This run uses the IHP SG13G2 PDK with a modified .lib file. The gates' delay, capacitance and power values were changed, so the results differ from those of the original IHP SG13G2. The other PDK files (.lef, .gds, wire RC) are unchanged.

**src/rtl/starfield_compositor.sv**
```systemverilog
// Starfield compositor: brightness floor, frame-rate twinkle and RGB tint on the
// starfield output, composited behind the foreground layer with matched timing.
module starfield_compositor (
  input  logic       clk,
  input  logic       rst,
  input  logic       en,
  input  logic       sf_on,
  input  logic [7:0] sf_star,
  input  logic       fg_on,
  input  logic [7:0] fg_r,
  input  logic [7:0] fg_g,
  input  logic [7:0] fg_b,
  input  logic       hsync,
  input  logic       vsync,
  input  logic       hblank,
  input  logic       vblank,
  input  logic [2:0] addr,
  input  logic [7:0] data_in,
  input  logic       write,
  output logic [7:0] r,
  output logic [7:0] g,
  output logic [7:0] b,
  output logic       hsync_o,
  output logic       vsync_o,
  output logic       hblank_o,
  output logic       vblank_o
);

  typedef enum logic [2:0] {
    A_CTRL   = 3'd0,
    A_FLOOR  = 3'd1,
    A_TINT_R = 3'd2,
    A_TINT_G = 3'd3,
    A_TINT_B = 3'd4,
    A_RATE   = 3'd5
  } reg_addr_e;

  typedef struct packed {
    logic hsync;
    logic vsync;
    logic hblank;
    logic vblank;
  } timing_t;

  typedef struct packed {
    logic [7:0] r;
    logic [7:0] g;
    logic [7:0] b;
  } rgb_t;

  // Scale by t/255 without a divider: (v*t + v) >> 8 is exact at t=0 and t=0xFF.
  function automatic logic [7:0] tint_ch(input logic [7:0] v, input logic [7:0] t);
    return 8'((16'(v) * 16'(t) + 16'(v)) >> 8);
  endfunction

  logic [2:0] ctrl_q;
  logic [7:0] floor_q;
  logic [7:0] rate_q;
  rgb_t       tint_q;
  logic [7:0] cnt_q;
  logic [7:0] lfsr_q;
  logic       vblank_prev_q;

  logic       s1_vis_q;
  logic [7:0] s1_b_q;
  logic [2:0] s1_tag_q;
  logic       s1_fg_on_q;
  rgb_t       s1_fg_q;
  timing_t    s1_tm_q;

  logic       s2_vis_q;
  rgb_t       s2_star_q;
  logic       s2_fg_on_q;
  rgb_t       s2_fg_q;
  timing_t    s2_tm_q;

  rgb_t       out_q;
  timing_t    out_tm_q;

  logic       frame_edge;
  logic       rate_wr;
  logic [7:0] s1_b_d;
  logic [7:0] b2_d;
  rgb_t       star_d;
  rgb_t       out_d;

  assign frame_edge = en & vblank & ~vblank_prev_q;
  assign rate_wr    = write & (addr == A_RATE);
  assign s1_b_d     = (sf_star < floor_q) ? floor_q : sf_star;

  // NOTE: all state below uses non-blocking (<=) so every register samples pre-edge values.
  always_ff @(posedge clk) begin
    if (rst) begin
      ctrl_q  <= 3'b001;
      floor_q <= 8'h00;
      tint_q  <= '{r: 8'hFF, g: 8'hFF, b: 8'hFF};
      rate_q  <= 8'h08;
    end else if (write) begin
      case (reg_addr_e'(addr))
        A_CTRL:   ctrl_q   <= data_in[2:0];
        A_FLOOR:  floor_q  <= data_in;
        A_TINT_R: tint_q.r <= data_in;
        A_TINT_G: tint_q.g <= data_in;
        A_TINT_B: tint_q.b <= data_in;
        A_RATE:   rate_q   <= data_in;
        default:  ;
      endcase
    end
  end

  always_ff @(posedge clk) begin
    if (rst) begin
      vblank_prev_q <= 1'b0;
      cnt_q         <= 8'h00;
      lfsr_q        <= 8'hA5;
    end else begin
      if (en) vblank_prev_q <= vblank;
      if (frame_edge && rate_q != 8'd0) begin
        if (cnt_q == rate_q - 8'd1) begin
          cnt_q  <= 8'h00;
          lfsr_q <= {lfsr_q[6:0], lfsr_q[7] ^ lfsr_q[5] ^ lfsr_q[4] ^ lfsr_q[3]};
        end else begin
          cnt_q <= cnt_q + 8'd1;
        end
      end
      // A rate write restarts the frame count even if an edge lands in the same clk.
      if (rate_wr) cnt_q <= 8'h00;
    end
  end

  // NOTE: every always_comb output gets a default first so no latch is inferred.
  always_comb begin
    b2_d = s1_b_q;
    if (ctrl_q[2] && s1_tag_q == lfsr_q[2:0]) b2_d = s1_b_q >> 1;
    star_d = '{r: b2_d, g: b2_d, b: b2_d};
    if (ctrl_q[1]) begin
      star_d.r = tint_ch(b2_d, tint_q.r);
      star_d.g = tint_ch(b2_d, tint_q.g);
      star_d.b = tint_ch(b2_d, tint_q.b);
    end
    out_d = '0;
    if (!(s2_tm_q.hblank || s2_tm_q.vblank)) begin
      if (s2_fg_on_q)    out_d = s2_fg_q;
      else if (s2_vis_q) out_d = s2_star_q;
    end
  end

  always_ff @(posedge clk) begin
    if (rst) begin
      s1_vis_q   <= 1'b0;
      s1_b_q     <= 8'h00;
      s1_tag_q   <= 3'b000;
      s1_fg_on_q <= 1'b0;
      s1_fg_q    <= '0;
      s1_tm_q    <= '0;
      s2_vis_q   <= 1'b0;
      s2_star_q  <= '0;
      s2_fg_on_q <= 1'b0;
      s2_fg_q    <= '0;
      s2_tm_q    <= '0;
      out_q      <= '0;
      out_tm_q   <= '0;
    end else if (en) begin
      s1_vis_q   <= sf_on & ctrl_q[0] & ~hblank & ~vblank;
      s1_b_q     <= s1_b_d;
      s1_tag_q   <= sf_star[7:5];
      s1_fg_on_q <= fg_on;
      s1_fg_q    <= '{r: fg_r, g: fg_g, b: fg_b};
      s1_tm_q    <= '{hsync: hsync, vsync: vsync, hblank: hblank, vblank: vblank};
      s2_vis_q   <= s1_vis_q;
      s2_star_q  <= star_d;
      s2_fg_on_q <= s1_fg_on_q;
      s2_fg_q    <= s1_fg_q;
      s2_tm_q    <= s1_tm_q;
      out_q      <= out_d;
      out_tm_q   <= s2_tm_q;
    end
  end

  assign r        = out_q.r;
  assign g        = out_q.g;
  assign b        = out_q.b;
  assign hsync_o  = out_tm_q.hsync;
  assign vsync_o  = out_tm_q.vsync;
  assign hblank_o = out_tm_q.hblank;
  assign vblank_o = out_tm_q.vblank;

endmodule
```
**config.mk**
```make
export PLATFORM = ihp-sg13g2
export DESIGN_NAME = starfield_compositor
export DESIGN_NICKNAME = d
export VERILOG_FILES = /design/src/rtl/starfield_compositor.sv
export SDC_FILE = /design/constraint.sdc
export NUM_CORES = 1
export LEC_CHECK = 0
export BUFFER_PORTS_ARGS = -buffer_cell sg13g2_buf_2
export CAP_MARGIN = 20
export CORE_MARGIN = 22
export CORE_UTILIZATION = 45
export DETAILED_ROUTE_END_ITERATION = 16
export LIB_FILES = /design/modified/sg13g2_stdcell_typ_1p20V_25C.lib
export PLACE_DENSITY = 0.59
export RECOVER_POWER = 50
export SLEW_MARGIN = 20
export SYNTH_ARGS = -nofsm -noshare
export SYNTH_HDL_FRONTEND = slang
export SYNTH_SLANG_ARGS = --single-unit
export TNS_END_PERCENT = 10
```
**constraint.sdc**
```tcl
create_clock -name clk -period 5 [get_ports clk]
set_clock_uncertainty 0.1 [all_clocks]
set_input_delay 0.25 -clock clk [delete_from_list [all_inputs] [get_ports clk]]
set_output_delay 0.25 -clock clk [all_outputs]
set_load 0.01 [all_outputs]
```
**ihp-sg13g2_excerpts/config.mk**
```make
# Some lines of ihp-sg13g2/config.mk
# A value set with ?= is a default, which the design's own settings replace.
export DONT_USE_CELLS += \
sg13g2_lgcp_1 \
sg13g2_sighold \
sg13g2_slgcp_1 \
sg13g2_dfrbp_2
export IO_PLACER_V ?= Metal2
export IO_PLACER_H ?= Metal3
export CORE_MARGIN ?= 17.5
export PLACE_DENSITY ?= 0.65
export MIN_ROUTING_LAYER    ?= Metal2
export MAX_ROUTING_LAYER    ?= Metal5
```
**ihp-sg13g2_excerpts/tech.lef**
```lef
# Some lines of ihp-sg13g2/lef/sg13g2_tech.lef
LAYER Metal2
  TYPE ROUTING ;
  DIRECTION VERTICAL ;
  PITCH 0.48 ;
  WIDTH 0.20 ;
END Metal2
LAYER Metal3
  TYPE ROUTING ;
  DIRECTION HORIZONTAL ;
  PITCH 0.42 ;
  WIDTH 0.20 ;
END Metal3
LAYER Metal4
  TYPE ROUTING ;
  DIRECTION VERTICAL ;
  PITCH 0.48 ;
  WIDTH 0.20 ;
END Metal4
LAYER Metal5
  TYPE ROUTING ;
  DIRECTION HORIZONTAL ;
  PITCH 0.42 ;
  WIDTH 0.20 ;
END Metal5
# Some lines of ihp-sg13g2/lef/sg13g2_stdcell.lef
SITE CoreSite
  CLASS CORE ;
  SIZE 0.48 BY 3.78 ;
END CoreSite
```
**ihp-sg13g2_excerpts/setRC.tcl**
```tcl
# Some lines of ihp-sg13g2/setRC.tcl
# kohm/um and pF/um, for estimates until the routed wires are extracted.
set_layer_rc -layer Metal2 -resistance 2.53519E-03 -capacitance 1.69121E-04
set_layer_rc -layer Metal3 -resistance 1.54329E-03 -capacitance 1.82832E-04
set_layer_rc -layer Metal4 -resistance 6.31424E-04 -capacitance 1.66454E-04
set_layer_rc -layer Metal5 -resistance 6.84051E-04 -capacitance 8.57431E-05
set_wire_rc -signal -resistance 2.07259E-03 -capacitance 1.73072E-04
set_wire_rc -clock -resistance 2.48603E-03 -capacitance 1.44812E-04
```
**ihp-sg13g2_excerpts/modified/cells.lib**
```liberty
/* Modified .lib (not the original IHP SG13G2 values) */
/* An excerpt, not the whole library; the values are the modified ones that the flow read. It holds,
   for a selection of cell families, the type with the most instances after synthesis of run 1. It
   also covers part of the worst setup path after layout of run 1. Delay tables are given for some
   arcs of that path, cut to the rows and columns near its slews and loads. Of an arc's conditions,
   only those that set its delay on the path are kept. The other tables are samples, cut to their
   first index points. Everything else is left out. */
/* /design/modified/sg13g2_stdcell_typ_1p20V_25C.lib (modified) */
library (sg13g2_stdcell_typ_1p20V_25C) {
  delay_model : table_lookup;
  capacitive_load_unit (1,pf);
  leakage_power_unit : "1pW";
  time_unit : "1ns";
  voltage_unit : "1V";
  nom_voltage : 1.2;
  power_lut_template (POWER_7x7ds1) {
    variable_1 : input_transition_time;
    variable_2 : total_output_net_capacitance;
  }
  lu_table_template (TIMING_DELAY_7x7ds1) {
    variable_1 : input_net_transition;
    variable_2 : total_output_net_capacitance;
  }
  power_lut_template (passive_POWER_7x1ds1) {
    variable_1 : input_transition_time;
  }
  cell (sg13g2_a21oi_1) {
    area : 9.072;
    cell_leakage_power : 90.4368;
    pin (Y) {
      direction : "output";
      function : "!((A1*A2)+B1)";
      timing () {
        related_pin : "A2";
        timing_sense : negative_unate;
        timing_type : combinational;
        cell_fall (TIMING_DELAY_7x7ds1) {
          index_1 ("0.0186, 0.0966");
          index_2 ("0.001, 0.0234, 0.039");
          values ( \
            "0.0349811, 0.110594, 0.161802", \
            "0.0580202, 0.140466, 0.192099" \
          );
        }
      }
    }
    pin (A1) {
      direction : "input";
      capacitance : 0.00412907;
      rise_capacitance : 0.00409071;
      fall_capacitance : 0.00416743;
    }
    pin (A2) {
      direction : "input";
      capacitance : 0.0041778;
      rise_capacitance : 0.00424127;
      fall_capacitance : 0.00411433;
    }
    pin (B1) {
      direction : "input";
      capacitance : 0.00394326;
      rise_capacitance : 0.00403986;
      fall_capacitance : 0.00384667;
    }
  }
  cell (sg13g2_and2_1) {
    area : 9.072;
    cell_leakage_power : 172.013;
    pin (X) {
      direction : "output";
      function : "(A*B)";
    }
    pin (A) {
      direction : "input";
      capacitance : 0.00310192;
      rise_capacitance : 0.00310413;
      fall_capacitance : 0.0030997;
    }
    pin (B) {
      direction : "input";
      capacitance : 0.00309407;
      rise_capacitance : 0.00315919;
      fall_capacitance : 0.00302894;
    }
  }
  cell (sg13g2_and3_1) {
    area : 12.7008;
    pin (X) {
      direction : "output";
      function : "(A*B*C)";
      timing () {
        related_pin : "C";
        timing_sense : positive_unate;
        timing_type : combinational;
        cell_fall (TIMING_DELAY_7x7ds1) {
          index_1 ("0.0966, 0.174");
          index_2 ("0.001, 0.0234");
          values ( \
            "0.0710147, 0.11022", \
            "0.0882235, 0.128336" \
          );
        }
      }
    }
    pin (A) {
      direction : "input";
      capacitance : 0.00309358;
      rise_capacitance : 0.00308489;
      fall_capacitance : 0.00310225;
    }
    pin (B) {
      direction : "input";
      capacitance : 0.00306758;
      rise_capacitance : 0.00311897;
      fall_capacitance : 0.00301619;
    }
    pin (C) {
      direction : "input";
      capacitance : 0.00307743;
      rise_capacitance : 0.00314346;
      fall_capacitance : 0.00301139;
    }
  }
  cell (sg13g2_buf_1) {
    area : 7.2576;
    cell_leakage_power : 129.071;
    pin (X) {
      direction : "output";
      function : "A";
      timing () {
        related_pin : "A";
        timing_sense : positive_unate;
        timing_type : combinational;
        cell_fall (TIMING_DELAY_7x7ds1) {
          index_1 ("0.0966, 0.174, 0.3294, 0.6408");
          index_2 ("0.039, 0.0648, 0.108");
          values ( \
            "0.162918, 0.215763, 0.304074", \
            "0.18264, 0.235626, 0.323901", \
            "0.211188, 0.264232, 0.352537", \
            "0.250488, 0.303407, 0.391403" \
          );
        }
      }
    }
    pin (A) {
      direction : "input";
      capacitance : 0.00219549;
      rise_capacitance : 0.00222395;
      fall_capacitance : 0.00216703;
    }
  }
  cell (sg13g2_dfrbpq_1) {
    area : 48.9888;
    cell_leakage_power : 439.044;
    pin (Q) {
      direction : "output";
      function : "IQ";
      timing () {
        related_pin : "CLK";
        timing_sense : non_unate;
        timing_type : rising_edge;
        cell_rise (TIMING_DELAY_7x7ds1) {
          index_1 ("0.0186, 0.0966");
          index_2 ("0.001, 0.0234");
          values ( \
            "0.114108, 0.161736", \
            "0.141535, 0.189582" \
          );
        }
      }
    }
    pin (CLK) {
      direction : "input";
      capacitance : 0.00357289;
      rise_capacitance : 0.00383046;
      fall_capacitance : 0.00327238;
      internal_power () {
        rise_power (passive_POWER_7x1ds1) {
          index_1 ("0.0186, 0.0966");
          values ( \
            "0.0192214, 0.0185493" \
          );
        }
      }
    }
    pin (D) {
      direction : "input";
      capacitance : 0.00183131;
      rise_capacitance : 0.00181829;
      fall_capacitance : 0.00184434;
    }
    pin (RESET_B) {
      direction : "input";
      capacitance : 0.00656179;
      rise_capacitance : 0.0065746;
      fall_capacitance : 0.00655111;
    }
    ff (IQ,IQN) {
      clear : "RESET_B'";
      clocked_on : "CLK";
      next_state : "D";
    }
  }
  cell (sg13g2_inv_1) {
    area : 5.4432;
    cell_leakage_power : 59.853;
    pin (Y) {
      direction : "output";
      function : "!(A)";
      timing () {
        related_pin : "A";
        timing_sense : negative_unate;
        timing_type : combinational;
        cell_rise (TIMING_DELAY_7x7ds1) {
          index_1 ("0.0186, 0.0966");
          index_2 ("0.001, 0.0234, 0.039");
          values ( \
            "0.0146009, 0.0602768, 0.0909773", \
            "0.0282817, 0.0904391, 0.122363" \
          );
        }
      }
    }
    pin (A) {
      direction : "input";
      capacitance : 0.00275275;
      rise_capacitance : 0.00280243;
      fall_capacitance : 0.00270308;
    }
  }
  cell (sg13g2_mux2_1) {
    area : 18.144;
    cell_leakage_power : 221.705;
    pin (X) {
      direction : "output";
      function : "(!S*A0)+(S*A1)";
      timing () {
        related_pin : "S";
        timing_sense : negative_unate;
        timing_type : combinational;
        when : "(A0 * !A1)";
        cell_fall (TIMING_DELAY_7x7ds1) {
          index_1 ("0.0966, 0.174");
          index_2 ("0.001, 0.0234");
          values ( \
            "0.146193, 0.202297", \
            "0.164276, 0.22028" \
          );
        }
      }
    }
    pin (A0) {
      direction : "input";
      capacitance : 0.00364252;
      rise_capacitance : 0.00369814;
      fall_capacitance : 0.00358688;
    }
    pin (A1) {
      direction : "input";
      capacitance : 0.00377884;
      rise_capacitance : 0.00383424;
      fall_capacitance : 0.00372344;
    }
    pin (S) {
      direction : "input";
      capacitance : 0.00661591;
      rise_capacitance : 0.00667653;
      fall_capacitance : 0.00655528;
    }
  }
  cell (sg13g2_nand2_1) {
    area : 7.2576;
    cell_leakage_power : 108.057;
    pin (Y) {
      direction : "output";
      function : "!(A*B)";
      timing () {
        related_pin : "B";
        timing_sense : negative_unate;
        timing_type : combinational;
        cell_rise (TIMING_DELAY_7x7ds1) {
          index_1 ("0.0186, 0.0966, 0.174");
          index_2 ("0.001, 0.0234");
          values ( \
            "0.0188002, 0.0640683", \
            "0.037088, 0.0947658", \
            "0.0468159, 0.119351" \
          );
        }
      }
      internal_power () {
        related_pin : "B";
        rise_power (POWER_7x7ds1) {
          index_1 ("0.0186, 0.0966");
          index_2 ("0.001, 0.0234");
          values ( \
            "0.00249359, 0.0026822", \
            "0.00229858, 0.00250818" \
          );
        }
      }
    }
    pin (A) {
      direction : "input";
      capacitance : 0.00352083;
      rise_capacitance : 0.00357172;
      fall_capacitance : 0.00346995;
    }
    pin (B) {
      direction : "input";
      capacitance : 0.00363331;
      rise_capacitance : 0.00377716;
      fall_capacitance : 0.00348944;
    }
  }
  cell (sg13g2_nor2_1) {
    area : 7.2576;
    cell_leakage_power : 63.0219;
    pin (Y) {
      direction : "output";
      function : "!(A+B)";
    }
    pin (A) {
      direction : "input";
      capacitance : 0.00282783;
      rise_capacitance : 0.00280133;
      fall_capacitance : 0.00285434;
    }
    pin (B) {
      direction : "input";
      capacitance : 0.00271473;
      rise_capacitance : 0.00278328;
      fall_capacitance : 0.00264617;
    }
  }
  cell (sg13g2_nor4_1) {
    area : 10.8864;
    pin (Y) {
      direction : "output";
      function : "!(A+B+C+D)";
      timing () {
        related_pin : "A";
        timing_sense : negative_unate;
        timing_type : combinational;
        cell_rise (TIMING_DELAY_7x7ds1) {
          index_1 ("0.0186, 0.0966, 0.174");
          index_2 ("0.001, 0.0234");
          values ( \
            "0.092696, 0.306082", \
            "0.112929, 0.326938", \
            "0.12641, 0.342386" \
          );
        }
      }
    }
    pin (A) {
      direction : "input";
      capacitance : 0.00277768;
      rise_capacitance : 0.00274573;
      fall_capacitance : 0.00280961;
    }
    pin (B) {
      direction : "input";
      capacitance : 0.00279279;
      rise_capacitance : 0.0027843;
      fall_capacitance : 0.00280127;
    }
    pin (C) {
      direction : "input";
      capacitance : 0.00276427;
      rise_capacitance : 0.00277714;
      fall_capacitance : 0.00275139;
    }
    pin (D) {
      direction : "input";
      capacitance : 0.00263431;
      rise_capacitance : 0.00271975;
      fall_capacitance : 0.00254888;
    }
  }
  cell (sg13g2_o21ai_1) {
    area : 9.072;
    cell_leakage_power : 154.501;
    pin (Y) {
      direction : "output";
      function : "!((A1+A2)*B1)";
      timing () {
        related_pin : "B1";
        timing_sense : negative_unate;
        timing_type : combinational;
        when : "(!A1 * A2)";
        cell_fall (TIMING_DELAY_7x7ds1) {
          index_1 ("0.0186, 0.0966, 0.174, 0.3294, 0.6408");
          index_2 ("0.001, 0.0234, 0.039");
          values ( \
            "0.0180142, 0.0739984, 0.111914", \
            "0.030278, 0.0972939, 0.13578", \
            "0.0367903, 0.117208, 0.158305", \
            "0.0451223, 0.147917, 0.196042", \
            "0.0558686, 0.192208, 0.253396" \
          );
        }
      }
      internal_power () {
        related_pin : "B1";
        rise_power (POWER_7x7ds1) {
          index_1 ("0.0186, 0.0966, 0.174");
          index_2 ("0.001, 0.0234");
          values ( \
            "0.00176066, 0.00229458", \
            "0.00160122, 0.0020492", \
            "0.00175537, 0.00189881" \
          );
        }
      }
    }
    pin (A1) {
      direction : "input";
      capacitance : 0.0034727;
      rise_capacitance : 0.00356811;
      fall_capacitance : 0.00337729;
    }
    pin (A2) {
      direction : "input";
      capacitance : 0.00344082;
      rise_capacitance : 0.00363337;
      fall_capacitance : 0.00324827;
    }
    pin (B1) {
      direction : "input";
      capacitance : 0.00330592;
      rise_capacitance : 0.00339861;
      fall_capacitance : 0.00321323;
    }
  }
  cell (sg13g2_or2_1) {
    area : 9.072;
    cell_leakage_power : 113.746;
    pin (X) {
      direction : "output";
      function : "(A+B)";
      timing () {
        related_pin : "A";
        timing_sense : positive_unate;
        timing_type : combinational;
        cell_rise (TIMING_DELAY_7x7ds1) {
          index_1 ("0.0186, 0.0966");
          index_2 ("0.001, 0.0234, 0.039");
          values ( \
            "0.0326927, 0.0709578, 0.0961489", \
            "0.0542476, 0.0928162, 0.118038" \
          );
        }
      }
    }
    pin (A) {
      direction : "input";
      capacitance : 0.00232062;
      rise_capacitance : 0.00231174;
      fall_capacitance : 0.0023295;
    }
    pin (B) {
      direction : "input";
      capacitance : 0.00215929;
      rise_capacitance : 0.00220802;
      fall_capacitance : 0.00211055;
    }
  }
  cell (sg13g2_tiehi) {
    area : 7.2576;
    cell_leakage_power : 80.1312;
    pin (L_HI) {
      direction : "output";
      function : "1";
    }
  }
  cell (sg13g2_xnor2_1) {
    area : 14.5152;
    cell_leakage_power : 155.814;
    pin (Y) {
      direction : "output";
      function : "!(A^B)";
      timing () {
        related_pin : "A";
        timing_sense : non_unate;
        timing_type : combinational;
        cell_fall (TIMING_DELAY_7x7ds1) {
          index_1 ("0.0966, 0.174, 0.3294");
          index_2 ("0.001, 0.0234, 0.039");
          values ( \
            "0.0516949, 0.120957, 0.16468", \
            "0.064281, 0.142313, 0.18775", \
            "0.0816616, 0.177666, 0.228302" \
          );
        }
      }
    }
    pin (A) {
      direction : "input";
      capacitance : 0.00618397;
      rise_capacitance : 0.00622048;
      fall_capacitance : 0.00614746;
    }
    pin (B) {
      direction : "input";
      capacitance : 0.00559714;
      rise_capacitance : 0.00562057;
      fall_capacitance : 0.00557371;
    }
  }
}
```
# results with the modified .lib
# ---- Word level (Yosys, flattened, before mapping)
# Index checks and enable logic that the tools add are counted.
dict set report classes {
  bitwise_logic 12
  n_eq_ne 7
  n_mux 7
  mul 3
  n_lt_le_gt_ge 1
  n_addsub 5
  n_reduce_logical 13
}
# cell n
set op_table {}
lappend op_table {{$mux 24} 4}
lappend op_table {{$add 16x8->16} 3}
lappend op_table {{$mul 8x8->16} 3}
lappend op_table {{$mux 8} 3}
lappend op_table {{$reduce_and 2->1} 7}
lappend op_table {{$add 8x1->8 const B} 1}
lappend op_table {{$eq 8x8->1} 1}
lappend op_table {{$lt 8x8->1} 1}
lappend op_table {{$reduce_bool 8->1} 1}
lappend op_table {{$sub 8x1->8 const B} 1}
lappend op_table {{$and 1x1->1} 6}
lappend op_table {{$eq 3x2->1 const B} 2}
lappend op_table {{$eq 3x3->1 const B} 2}
lappend op_table {{$eq 3x1->1 const B} 1}
lappend op_table {{$eq 3x3->1} 1}
lappend op_table {{$logic_not 3->1} 1}
lappend op_table {{$not 1->1} 3}
lappend op_table {{$xor 1x1->1} 3}
lappend op_table {{$logic_and 1x1->1} 2}
lappend op_table {{$reduce_or 2->1} 1}
lappend op_table {{$logic_or 1x1->1} 1}
dict set report word_totals {
  wordCells 86
  in_bits 53
  output_inout_bits 28
  ff_bits 182
}

# ---- Logic depth before layout (Yosys ltp)
# Gate-level depths: netlist of run 1.
dict set report depth {
  ltp_word 6
  ltp_mapped 27
  ltp_nobuf 19
}

# ---- Least setup slack after synthesis of run 1
# OpenSTA, ideal clock, no wires.
dict set report synth_timing {
  path_kind {register -> register}
  startpoint {reg lfsr_q[0]}
  endpoint {reg s2_star_q[14] (netlist name)}
  required_time_ns 4.812
  n_path_buf 3
  setup_ns 0.088
  arrival_time_ns 2.218
  setup_slack_ns 2.594
  path_stages_with_launch 22
  period_less_slack_ns 2.406
  cell_sequence {dfrbpq_1 > xnor2_1 > buf_8 > and4_1 > buf_8 > mux2_1 > buf_4 > nand2_1 > xor2_1 > xnor2_1 > mux2_1 > a221oi_1 > nand3b_1 > o21ai_1 > a21o_1 > a221oi_1 > and2_1 > nor2_2 > a221oi_1 > a21oi_2 > xor2_1 > o21ai_1}
}
dict set report synth_between {
  elab_chain_len 6
}
# item line_no
set synth_rtl {}
lappend synth_rtl {{from (decl)} 61} ;# logic [7:0] lfsr_q;
lappend synth_rtl {{from (signal assigned)} 121} ;# lfsr_q <= {lfsr_q[6:0], lfsr_q[7] ^ lfsr_q[5] ^ lfsr_q[4] ^ lfsr_q[3]};
lappend synth_rtl {{$eq 3x3->1 (*)} 134} ;# if (ctrl_q[2] && s1_tag_q == lfsr_q[2:0]) b2_d = s1_b_q >> 1;
lappend synth_rtl {{$logic_and 1x1->1 (*)} 134}
lappend synth_rtl {{$mux 8 (*)} 134}
lappend synth_rtl {{$mul 8x8->16} 53} ;# return 8'((16'(v) * 16'(t) + 16'(v)) >> 8);
lappend synth_rtl {{$add 16x8->16} 53}
lappend synth_rtl {{$mux 24 (*)} 136} ;# if (ctrl_q[1]) begin
lappend synth_rtl {{to (signal assigned)} 171} ;# s2_star_q <= star_d;
lappend synth_rtl {{to (decl)} 72} ;# rgb_t s2_star_q;
# Every way passes the cells marked *; elsewhere a longest branch is shown, timed or not.
# A chain may end at the register's enable or synchronous reset.

# ---- Worst setup path after layout of run 1
dict set report layout_timing {
  startpoint {reg lfsr_q[1]}
  endpoint {reg s2_star_q[6] (netlist name)}
}
# The elaborated chain is that of the path after synthesis.

# ---- The excerpt's cells in the synthesized netlist of run 1
# cell_type n area_um2
set synth_cell_usage {}
lappend synth_cell_usage {nand2_1 509 3694.1}
lappend synth_cell_usage {o21ai_1 272 2467.6}
lappend synth_cell_usage {a21oi_1 215 1950.5}
lappend synth_cell_usage {buf_1 212 1538.6}
lappend synth_cell_usage {nor2_1 209 1516.8}
lappend synth_cell_usage {dfrbpq_1 182 8916.0}
lappend synth_cell_usage {xnor2_1 164 2380.5}
lappend synth_cell_usage {mux2_1 101 1832.5}
lappend synth_cell_usage {and2_1 78 707.6}
lappend synth_cell_usage {inv_1 65 353.8}
lappend synth_cell_usage {or2_1 33 299.4}
lappend synth_cell_usage {nor4_1 23 250.4}
lappend synth_cell_usage {and3_1 16 203.2}
lappend synth_cell_usage {tiehi 1 7.3}
lappend synth_cell_usage {{types not in the excerpt (23)} 717 8155.1}
lappend synth_cell_usage {{all cells} 2797 34273.4}

# ---- Cell delays on the worst setup path of the routed design of run 1
# With extracted wires. A load is pins plus wire; the timer also models wire resistance, so a delay can differ from the table's value at that load.
dict set report layout_launch {
  path_kind {register -> register}
  launch_clock_arrival_ns 0.3427
}
# cell_type arc edges input_wire_delay_ns input_slew_ns load_pF arc_delay_ns
set layout_path_arcs {}
lappend layout_path_arcs {dfrbpq_1 {CLK to Q} {rise to rise} 0.0000 0.0261 0.0173 0.1514}
lappend layout_path_arcs {xnor2_1 {B to Y} {rise to rise} 0.0001 0.0571 0.0321 0.1661}
lappend layout_path_arcs {nand4_1 {C to Y} {rise to fall} 0.0005 0.1908 0.0520 0.3854}
lappend layout_path_arcs {buf_1 {A to X} {fall to fall} 0.0019 0.4135 0.0435 0.2307}
lappend layout_path_arcs {buf_1 {A to X} {fall to fall} 0.0007 0.1308 0.0426 0.1788}
lappend layout_path_arcs {buf_1 {A to X} {fall to fall} 0.0004 0.1261 0.0466 0.1851}
lappend layout_path_arcs {and3_1 {C to X} {fall to fall} 0.0013 0.1373 0.0046 0.0864}
lappend layout_path_arcs {a22oi_1 {B1 to Y} {fall to rise} 0.0000 0.0192 0.0394 0.2255}
lappend layout_path_arcs {xnor2_1 {A to Y} {rise to fall} 0.0007 0.2827 0.0173 0.1423}
lappend layout_path_arcs {a21oi_1 {B1 to Y} {fall to rise} 0.0001 0.0983 0.0149 0.1278}
lappend layout_path_arcs {nor4_1 {D to Y} {rise to fall} 0.0003 0.1211 0.0111 0.0730}
lappend layout_path_arcs {nor4_2 {A to Y} {fall to rise} 0.0001 0.0620 0.0170 0.1771}
lappend layout_path_arcs {mux2_1 {S to X} {rise to fall} 0.0002 0.1577 0.0069 0.1751}
lappend layout_path_arcs {o21ai_1 {B1 to Y} {fall to rise} 0.0001 0.0405 0.0142 0.0483}
lappend layout_path_arcs {a221oi_1 {B1 to Y} {rise to fall} 0.0002 0.1007 0.0040 0.0741}
lappend layout_path_arcs {nor4_1 {A to Y} {fall to rise} 0.0000 0.0910 0.0056 0.1552}
lappend layout_path_arcs {o21ai_1 {B1 to Y} {rise to fall} 0.0001 0.1249 0.0302 0.1210}
lappend layout_path_arcs {a22oi_1 {B2 to Y} {fall to rise} 0.0014 0.1246 0.0324 0.2243}
lappend layout_path_arcs {o21ai_1 {B1 to Y} {rise to fall} 0.0014 0.2380 0.0042 0.0531}
lappend layout_path_arcs {nand2_1 {B to Y} {fall to rise} 0.0000 0.0415 0.0102 0.0441}
lappend layout_path_arcs {a21oi_1 {A2 to Y} {rise to fall} 0.0001 0.0398 0.0111 0.0761}
lappend layout_path_arcs {xnor2_1 {B to Y} {fall to fall} 0.0001 0.0659 0.0058 0.0745}
lappend layout_path_arcs {a21oi_1 {A2 to Y} {fall to rise} 0.0001 0.0398 0.0034 0.0612}
dict set report layout_capture {
  arrival_time_ns 3.5894
  required_time_ns 5.1763
  setup_slack_ns 1.5869
}

# results with the modified .lib
==> results of run 1 <==
==> sequential cells by signal (all words and copies together), names as in the netlist, 3 cells and up <==
signal	flops
s1_fg_q	24
s2_fg_q	24
s2_star_q	24
tint_q	24
b	8
cnt_q	8
floor_q	8
g	8
lfsr_q	8
r	8
rate_q	8
s1_b_q	8
s1_tm_q	4
s2_tm_q	4
ctrl_q	3
s1_tag_q	3
==> final cells by class <==
| type | instances | share of cell area (%) |
|---|---|---|
| clock buffers | 59 | 4.37 |
| inverters | 66 | 0.956 |
| multi-input cells | 2246 | 58.9 |
| flip-flops and latches | 182 | 23.6 |
| tie cells | 182 | 3.50 |
| repair buffers | 382 | 8.65 |
==> critical path, delay by kind of cell (launching register included) <==
kind / cells / cell delay, ns
multiplexers: 1 / 0.18
flip-flops: 1 / 0.15
XOR/XNOR: 3 / 0.38
AO/OA/AOI/OAI: 9 / 1.01
AND/OR/NAND/NOR: 6 / 0.93
buffers and inverters: 3 / 0.60
==> final timing paths <==
kind                             startpoint            to  slack, ns  cells after the start
worst max-delay path              lfsr_q[1]  s2_star_q[6]       1.59                     22
worst min-delay path             sf_star[2]     s1_b_q[2]       0.04                      5
worst max register to register    lfsr_q[1]  s2_star_q[6]       1.59                     22
worst min register to register  s1_fg_q[17]   s2_fg_q[17]       0.12                      2
==> power breakdown <==
group | internal, mW | switching [mW]
Sequential | 3.48 | 0.0323
Combinational | 0.755 | 1.12
Clock | 1.09 | 0.536
Total | 5.33 | 1.69
==> metrics by stage <==
stage | utilization, % | std cells | setup slack, ns | power (mW)
5_1_grt | 50.4 | 3117 | 1.35 | 7.28
2_1_floorplan | - | 2978 | 2.59 | 5.01
3_3_place_gp | 47.3 | 3013 | 1.77 | 5.34
6_report | 50.4 | 3117 | 1.59 | 7.02
4_1_cts | 50.5 | 3117 | 1.61 | 7.02
3_5_place_dp | 47.3 | 3013 | 1.62 | 5.37
==> Yosys cell counts (all sizes together) (8+ instances only) <==
| library cell | instances | area, sq um |
|---|---|---|
| a221oi | 46 | 668 |
| nand3b | 11 | 140 |
| nor4 | 25 | 294 |
| nor2 | 211 | 1540 |
| and2 | 78 | 708 |
| o21ai | 272 | 2470 |
| nand2b | 80 | 726 |
| nand3 | 94 | 853 |
| a21oi | 218 | 1990 |
| and3 | 16 | 203 |
| xor2 | 73 | 1060 |
| inv | 66 | 361 |
| mux2 | 103 | 1870 |
| xnor2 | 164 | 2380 |
| nand4 | 36 | 392 |
| buf | 302 | 2730 |
| nor2b | 41 | 372 |
| nor3 | 57 | 517 |
| nand2 | 511 | 3720 |
| a21o | 48 | 610 |
| or2 | 33 | 299 |
| a22oi | 112 | 1220 |
| dfrbpq | 182 | 8920 |
| and4 | 8 | 116 |
==> cell families (layout without fill, tap and decap cells) <==
kind of cell	Yosys count	in the layout
XOR/XNOR	237	237
flip-flops	182	182
multiplexers	103	103
AO/OA/AOI/OAI	696	696
other	1	182
AND/OR/NAND/NOR	1210	1210
buffers and inverters	368	507
==> per-layer routing <==
metal	wire length, um	vias up	track usage [%]
Metal5	194	-	0
Metal4	5460	25	0.607
Metal3	38000	773	17.3
Metal2	42400	9070	26.5
Metal1	-	10000	-
==> impl_metrics.json, run 1 <==
{
  "synth_xor_xnor_area_share_pct": 10.0,
  "crit_arrival_ns": 3.59,
  "max_slew_margin_pct": 77.8,
  "synthFlopType": "dfrbpq_1",
  "regArea_sq_um": 8920,
  "clk_latency_ns": 0.36,
  "cp-end-kind": "flip-flop",
  "cts_resized": 0,
  "portBuffers": 80,
  "layout_min_cycle_time_ns": 3.41,
  "tap_cells": 0,
  "grt_max_degree": 17,
  "rows": 72,
  "fp.dieArea_sq_um": 102000,
  "tritoncts": "built",
  "dr.pass1.iters": 5,
  "drt_iter0_drc": 1537,
  "maxCapViolCount": 0,
  "violations": "fanout limit",
  "synthDistinctLibCells": 37,
  "worst_slew_pin_slew_ns": 0.556,
  "finalHoldWorstSlack_ns": 0.0367,
  "clk_pin_slew_worst_paths_ns": 0.03,
  "layout_common_cells": "nand2_1, buf_1, o21ai_1, a21oi_1, nor2_1",
  "synth_compound_area_share_pct": 20.3,
  "fin_area_sq_um": 37800,
  "die_h_um": 320,
  "dieWidth_um": 320,
  "fmax_mhz": 293,
  "place_hpwl_um": 69200,
  "power_leakage_nw": 3230,
  "cts_sinks": 182,
  "cts_hold_buf": 45,
  "cpPeakStageDelay_ns": 0.39,
  "cts-root-buf": "buf_8",
  "place.gp.congestion": 0.518,
  "p_per_area_nw_per_um2": 186,
  "finalHoldViolations": 0,
  "hp-class": "input port to flip-flop",
  "core_sq_um": 75000,
  "htreeDepth": 5,
  "gr-usage-all-layers_pct": 10.9,
  "post_drt_wl_per_cell_um": 27.6,
  "post-route-period-util_pct": 68.3,
  "tns_ns": 0,
  "wl_um": 86000,
  "multi_input_area_sq_um": 22300,
  "drive_above_1_share_pct": 3.85,
  "synth_simple_gate_area_share_pct": 29.2,
  "drv_fanout": 1,
  "path_class": "flip-flop to flip-flop",
  "yosysWarnings": 1,
  "vias": 19900,
  "status": "complete, but fails checks",
  "clk_path_buf_depth": 3,
  "muxShareOfSynthArea_pct": 5.46,
  "nFillCells": 4618,
  "antenna_cells": 0,
  "initial_core_util_pct": 45.7,
  "cp-start-kind": "flip-flop",
  "place_area_sq_um": 35500,
  "boundaryPins": 81,
  "grt_pass1_wl_um": 133000,
  "final_common_cell": "nand2_1",
  "peakVddDrop_v": 0.00514,
  "syn-cell-area_sq_um": 34300,
  "grt_pass1_vias": 19400,
  "ant_nets": 0,
  "rsz0062_at_grt": "false",
  "antenna_found_initial": 0,
  "synth_cells": 2797,
  "cp.required_ns": 5.18,
  "syn_area_per_cell_sq_um": 12.3,
  "cts_setup_buffers": 0,
  "cp_max_fo": 8,
  "setup_viol": 0,
  "final_nets": 3162,
  "ys_seq_area_share_pct": 26.0,
  "drv_slew": 0,
  "syn_to_final_growth_pct": 10.2,
  "overflow": 0,
  "synth_comb_area_leader": "simple AND/OR/NAND/NOR gates",
  "via_per_inst": 6.39,
  "ys_ff_latch": 182,
  "crit_slowest_cell": "nand4_1",
  "path_cells": "xnor2_1, nand4_1, buf_1, buf_1, buf_1, and3_1, a22oi_1, xnor2_1, a21oi_1, nor4_1, nor4_2, mux2_1, o21ai_1, a221oi_1, nor4_1, o21ai_1, a22oi_1, o21ai_1, nand2_1, a21oi_1, xnor2_1, a21oi_1",
  "drcViolationCount": 0,
  "cts_made_buffers": 49
}
Power figures use the tool's default switching activity.
==> inputs of run 2 (changes only) <==
Settings changed: PLACE_DENSITY 0.59 to 0.62.
Clock period 5 ns to 3.1 ns, I/O delays scaled along.
# results with the modified .lib
==> impl_metrics.json, run 2 (synthesized netlist as in run 1, its figures left out) <==
{
  "worst_slew_pin_slew_ns": 0.524,
  "antenna_found_initial": 0,
  "cts_setup_buffers": 0,
  "cpPeakStageDelay_ns": 0.22,
  "final_cells": 3188,
  "path_cells": "xnor2_1, and4_1, buf_8, buf_1, buf_1, mux2_1, xnor2_1, xnor2_1, inv_1, a21o_1, a221oi_1, xor2_1, nand2_1, a21o_1, a21oi_1, o21ai_1, nand3_1, nand2_1, a221oi_1, buf_1, a21oi_2, xor2_1, o21ai_1",
  "die_h_um": 320,
  "pwr-share-comb_pct": 26.9,
  "nFillCells": 4596,
  "gr-usage-all-layers_pct": 11.0,
  "finalHoldWorstSlack_ns": 0.112,
  "cts-root-buf": "buf_8",
  "setup_viol": 0,
  "final_common_cell": "nand2_1",
  "clk_latency_ns": 0.36,
  "power_frac_clock_pct": 23.0,
  "via_per_inst": 6.41,
  "clk_pin_slew_worst_paths_ns": 0.03,
  "tap_cells": 0,
  "peakVddDrop_v": 0.0117,
  "path_class": "flip-flop to flip-flop",
  "grt_pass1_wl_um": 135000,
  "fp.dieArea_sq_um": 102000,
  "maxCapViolCount": 0,
  "syn_to_final_growth_pct": 12.5,
  "grt_pass1_vias": 19800,
  "wl_metal3_um": 39600,
  "overflow": 0,
  "wl_um": 87900,
  "max_slew_margin_pct": 79.1,
  "crit_slowest_cell": "and4_1",
  "ant_nets": 0,
  "cp-end-kind": "flip-flop",
  "portBuffers": 80,
  "drv_fanout": 1,
  "wl_metal4_um": 5490,
  "post_drt_wl_per_cell_um": 27.6,
  "initial_core_util_pct": 45.7,
  "boundaryPins": 81,
  "layout_common_cells": "nand2_1, buf_1, o21ai_1, a21oi_1, nor2_1",
  "cp_max_fo": 8,
  "cts_made_buffers": 49,
  "htreeDepth": 5,
  "netSwitchingPower_mw": 2.68,
  "metal2_length_um": 42600,
  "drive_above_1_share_pct": 4.64,
  "antenna_cells": 0,
  "dr.pass1.iters": 5,
  "drt_iter0_drc": 1207,
  "post-place-ws_ns": 0.122,
  "clk_path_buf_depth": 3,
  "status": "complete, but fails checks",
  "grt_busiest_layer": "Metal2",
  "vias": 20400,
  "place.gp.congestion": 0.551,
  "violations": "fanout limit",
  "p_int_mw": 8.62,
  "cts_sinks": 182,
  "hp-class": "flip-flop to flip-flop",
  "tns_ns": 0,
  "drv_slew": 0,
  "cp-start-kind": "flip-flop",
  "dieWidth_um": 320,
  "finalPower_mw": 11.3,
  "finalHoldViolations": 0,
  "final_nets": 3233,
  "grt_max_degree": 17,
  "crit_arrival_ns": 3.16,
  "p_seq_share_pct": 50.1,
  "switching_share_pct": 23.7,
  "place_area_sq_um": 36000,
  "fin_area_sq_um": 38600,
  "regArea_sq_um": 8920,
  "fin_util_pct": 51.4,
  "cp.required_ns": 3.27,
  "core_sq_um": 75000,
  "layout_min_cycle_time_ns": 2.99,
  "drcViolationCount": 0,
  "rsz0062_at_grt": "true",
  "post-route-period-util_pct": 96.5,
  "rows": 72,
  "use_metal4_pct": 0.462,
  "power_leakage_nw": 3180,
  "fmax_mhz": 334,
  "place_inst": 3068,
  "fin_ws_ns": 0.108,
  "tritoncts": "built",
  "p_per_area_nw_per_um2": 293,
  "place_hpwl_um": 70600,
  "multi_input_area_sq_um": 22300,
  "metal3_usage_pct": 18.1,
  "use_metal2_pct": 26.4
}
==> run 2: cell types whose count changed in the layout (fill, tap and decap cells not counted), sizes merged <==
cell and change:
dlygate4sd3 +16, buf +55
==> run 2: power by group through the flow <==
stage	clock (mW)	sequential, mW	combinational (mW)
detailed placement	0	5.71	2.94
global route	2.74	5.67	3.31
floorplan	0	5.67	2.41
finish	2.61	5.66	3.04
global placement	0	5.71	2.88
CTS	2.63	5.66	3.00
==> run 2: area by class of cell <==
cell class              count  share of cell area, %
multi-input cells        2246                   57.7
flip-flops and latches    182                   23.1
repair buffers            453                   10.5
clock buffers              59                   4.28
tie cells                 182                   3.42
inverters                  66                  0.936
==> run 2: what timing repair did <==
item | CTS | global route
resized for setup | 0 | 1
endpoints found under the setup margin | 0 | 3
hold buffers | 61 | 0
endpoints found under the hold margin | 85 | 0
==> run 2: layer usage <==
layer   up-vias  part of all wire [%]
Metal4       25                   6.3
Metal1    10200                     -
Metal3      888                    45
Metal2     9340                    48
Metal5        -                  0.23
==> run 2: worst max-delay path, delay by kind of cell, from the launching register on <==
| kind | cells | cell delay [ns] |
|---|---|---|
| simple gates | 4 | 0.36 |
| compound gates | 8 | 0.87 |
| flops | 1 | 0.15 |
| buf+inv | 5 | 0.70 |
| mux | 1 | 0.18 |
| xor+xnor | 5 | 0.56 |
==> run 2: worst paths after layout <==
path              slack, ns  cells after the start    startpoint       endpoint
setup / recovery       0.11                     23     lfsr_q[1]  s2_star_q[14]
hold / removal         0.11                      2  s2_star_q[5]   s2_star_q[5]
setup reg to reg       0.11                     23     lfsr_q[1]  s2_star_q[14]
hold reg to reg        0.11                      2  s2_star_q[5]   s2_star_q[5]
==> inputs of run 3 (changes only) <==
Settings changed: CORE_UTILIZATION 45 to 55, PLACE_DENSITY 0.62 to 0.74.
# results with the modified .lib
==> impl_metrics.json, run 3 (synthesized netlist as in run 1, its figures left out) <==
{
  "status": "complete, but fails checks",
  "violations": "fanout limit",
  "initial_core_util_pct": 56.0,
  "wl_um": 83900,
  "setup_viol": 0,
  "drv_fanout": 1,
  "place_area_sq_um": 35800,
  "layout_common_cells": "nand2_1, buf_1, o21ai_1, a21oi_1, nor2_1",
  "dr.pass1.iters": 5,
  "clk_pin_slew_worst_paths_ns": 0.03,
  "ant_nets": 0,
  "tritoncts": "built",
  "post-route-period-util_pct": 93.9,
  "htreeDepth": 5,
  "grt_max_degree": 17,
  "vias": 20800,
  "clk_path_buf_depth": 3,
  "tap_cells": 0,
  "boundaryPins": 81,
  "cp-start-kind": "flip-flop",
  "dieWidth_um": 294,
  "grt_pass1_vias": 19600,
  "cts_sinks": 182,
  "cp.required_ns": 3.24,
  "p_per_area_nw_per_um2": 295,
  "max_slew_margin_pct": 80.2,
  "cp-end-kind": "flip-flop",
  "post_drt_wl_per_cell_um": 26.5,
  "fin_area_sq_um": 38300,
  "drv_slew": 0,
  "switching_share_pct": 23.8,
  "final_common_cell": "nand2_1",
  "power_frac_clock_pct": 22.8,
  "drive_above_1_share_pct": 4.84,
  "place_hpwl_um": 66700,
  "portBuffers": 80,
  "place.gp.congestion": 0.567,
  "fmax_mhz": 344,
  "finalHoldViolations": 0,
  "crit_arrival_ns": 3.05,
  "nFillCells": 3321,
  "tns_ns": 0,
  "netSwitchingPower_mw": 2.69,
  "gr-usage-all-layers_pct": 12.6,
  "die_h_um": 294,
  "rows": 65,
  "cts-root-buf": "buf_8",
  "pwr-share-comb_pct": 27.1,
  "syn_to_final_growth_pct": 11.8,
  "fin_util_pct": 62.6,
  "p_seq_share_pct": 50.1,
  "p_int_mw": 8.61,
  "cp_max_fo": 8,
  "drcViolationCount": 0,
  "fp.dieArea_sq_um": 86200,
  "drt_iter0_drc": 1636,
  "power_leakage_nw": 2060,
  "hp-class": "input port to flip-flop",
  "maxCapViolCount": 0,
  "layout_min_cycle_time_ns": 2.91,
  "worst_slew_pin_slew_ns": 0.496,
  "grt_pass1_wl_um": 130000,
  "overflow": 0,
  "path_class": "flip-flop to flip-flop",
  "peakVddDrop_v": 0.00754,
  "clk_latency_ns": 0.34,
  "antenna_cells": 0,
  "antenna_found_initial": 0,
  "core_sq_um": 61200,
  "final_nets": 3207,
  "cts_made_buffers": 49,
  "via_per_inst": 6.58,
  "rsz0062_at_grt": "false"
}
run 3: critical path, cell delays in order, from the launching register on:
cell      delay, ns
dfrbpq_1       0.15
xnor2_1        0.07
buf_1          0.15
nand4_1        0.13
buf_8          0.10
buf_4          0.09
buf_1          0.12
mux2_1         0.27
buf_8          0.14
buf_2          0.11
nand2_1        0.10
xnor2_1        0.11
xnor2_1        0.09
nand2_1        0.04
nor2b_1        0.09
xor2_1         0.10
nand2_1        0.17
nand3_1        0.10
nand3_1        0.07
a221oi_1       0.14
o21ai_1        0.05
nor2b_1        0.05
nand2b_1       0.09
xnor2_1        0.10
a21oi_1        0.09
run 3: worst paths after layout:
path	start	endpoint	slack [ns]	depth (start not counted)
setup reg to reg	lfsr_q[0]	s2_star_q[22]	0.19	24
hold / removal	write	tint_q[4]	0.03	5
setup / recovery	lfsr_q[0]	s2_star_q[22]	0.19	24
hold reg to reg	s1_fg_q[23]	s2_fg_q[23]	0.12	2
run 3: area by class of cell:
class | instances | area, sq um | area share (%)
clock buffers | 59 | 1650 | 4.30
multi-input cells | 2246 | 22300 | 58.2
repair buffers | 427 | 3780 | 9.87
inverters | 66 | 361 | 0.942
flip-flops and latches | 182 | 8920 | 23.3
tie cells | 182 | 1320 | 3.45
run 3: stage by stage:
stage	setup WS, ns	total power [mW]	hold slack (ns)	cells
4_1_cts	0.127	11.3	0.0152	3161
3_5_place_dp	0.140	8.68	0.117	3048
6_report	0.190	11.3	0.0319	3162
2_1_floorplan	0.694	8.08	0.0944	2978
5_1_grt	0.00483	11.7	0.0377	3162
3_3_place_gp	0.220	8.60	0.108	3048
run 3: per-layer routing:
metal | up-vias | GRT usage (%) | routed length [um]
Metal2 | 9483 | 31.0 | 40000
Metal5 | - | 0 | 224
Metal3 | 1127 | 19.4 | 36100
Metal4 | 38 | 1.10 | 7520
Metal1 | 10200 | - | -
run 3: power by group through the flow:
stage / Combinational (mW) / Clock [mW] / Sequential, mW
2_1_floorplan: 2.41 / 0 / 5.67
3_3_place_gp: 2.89 / 0 / 5.70
3_5_place_dp: 2.97 / 0 / 5.71
4_1_cts: 3.03 / 2.59 / 5.66
5_1_grt: 3.34 / 2.68 / 5.67
6_report: 3.07 / 2.58 / 5.66
run 3: repair_timing:
| item | in CTS | in global routing |
|---|---|---|
| resized for setup | 0 | 4 |
| setup endpoints to repair | 0 | 10 |
| hold buffers | 54 | 0 |
| hold endpoints to repair | 87 | 0 |
| setup buffers | 0 | 1 |
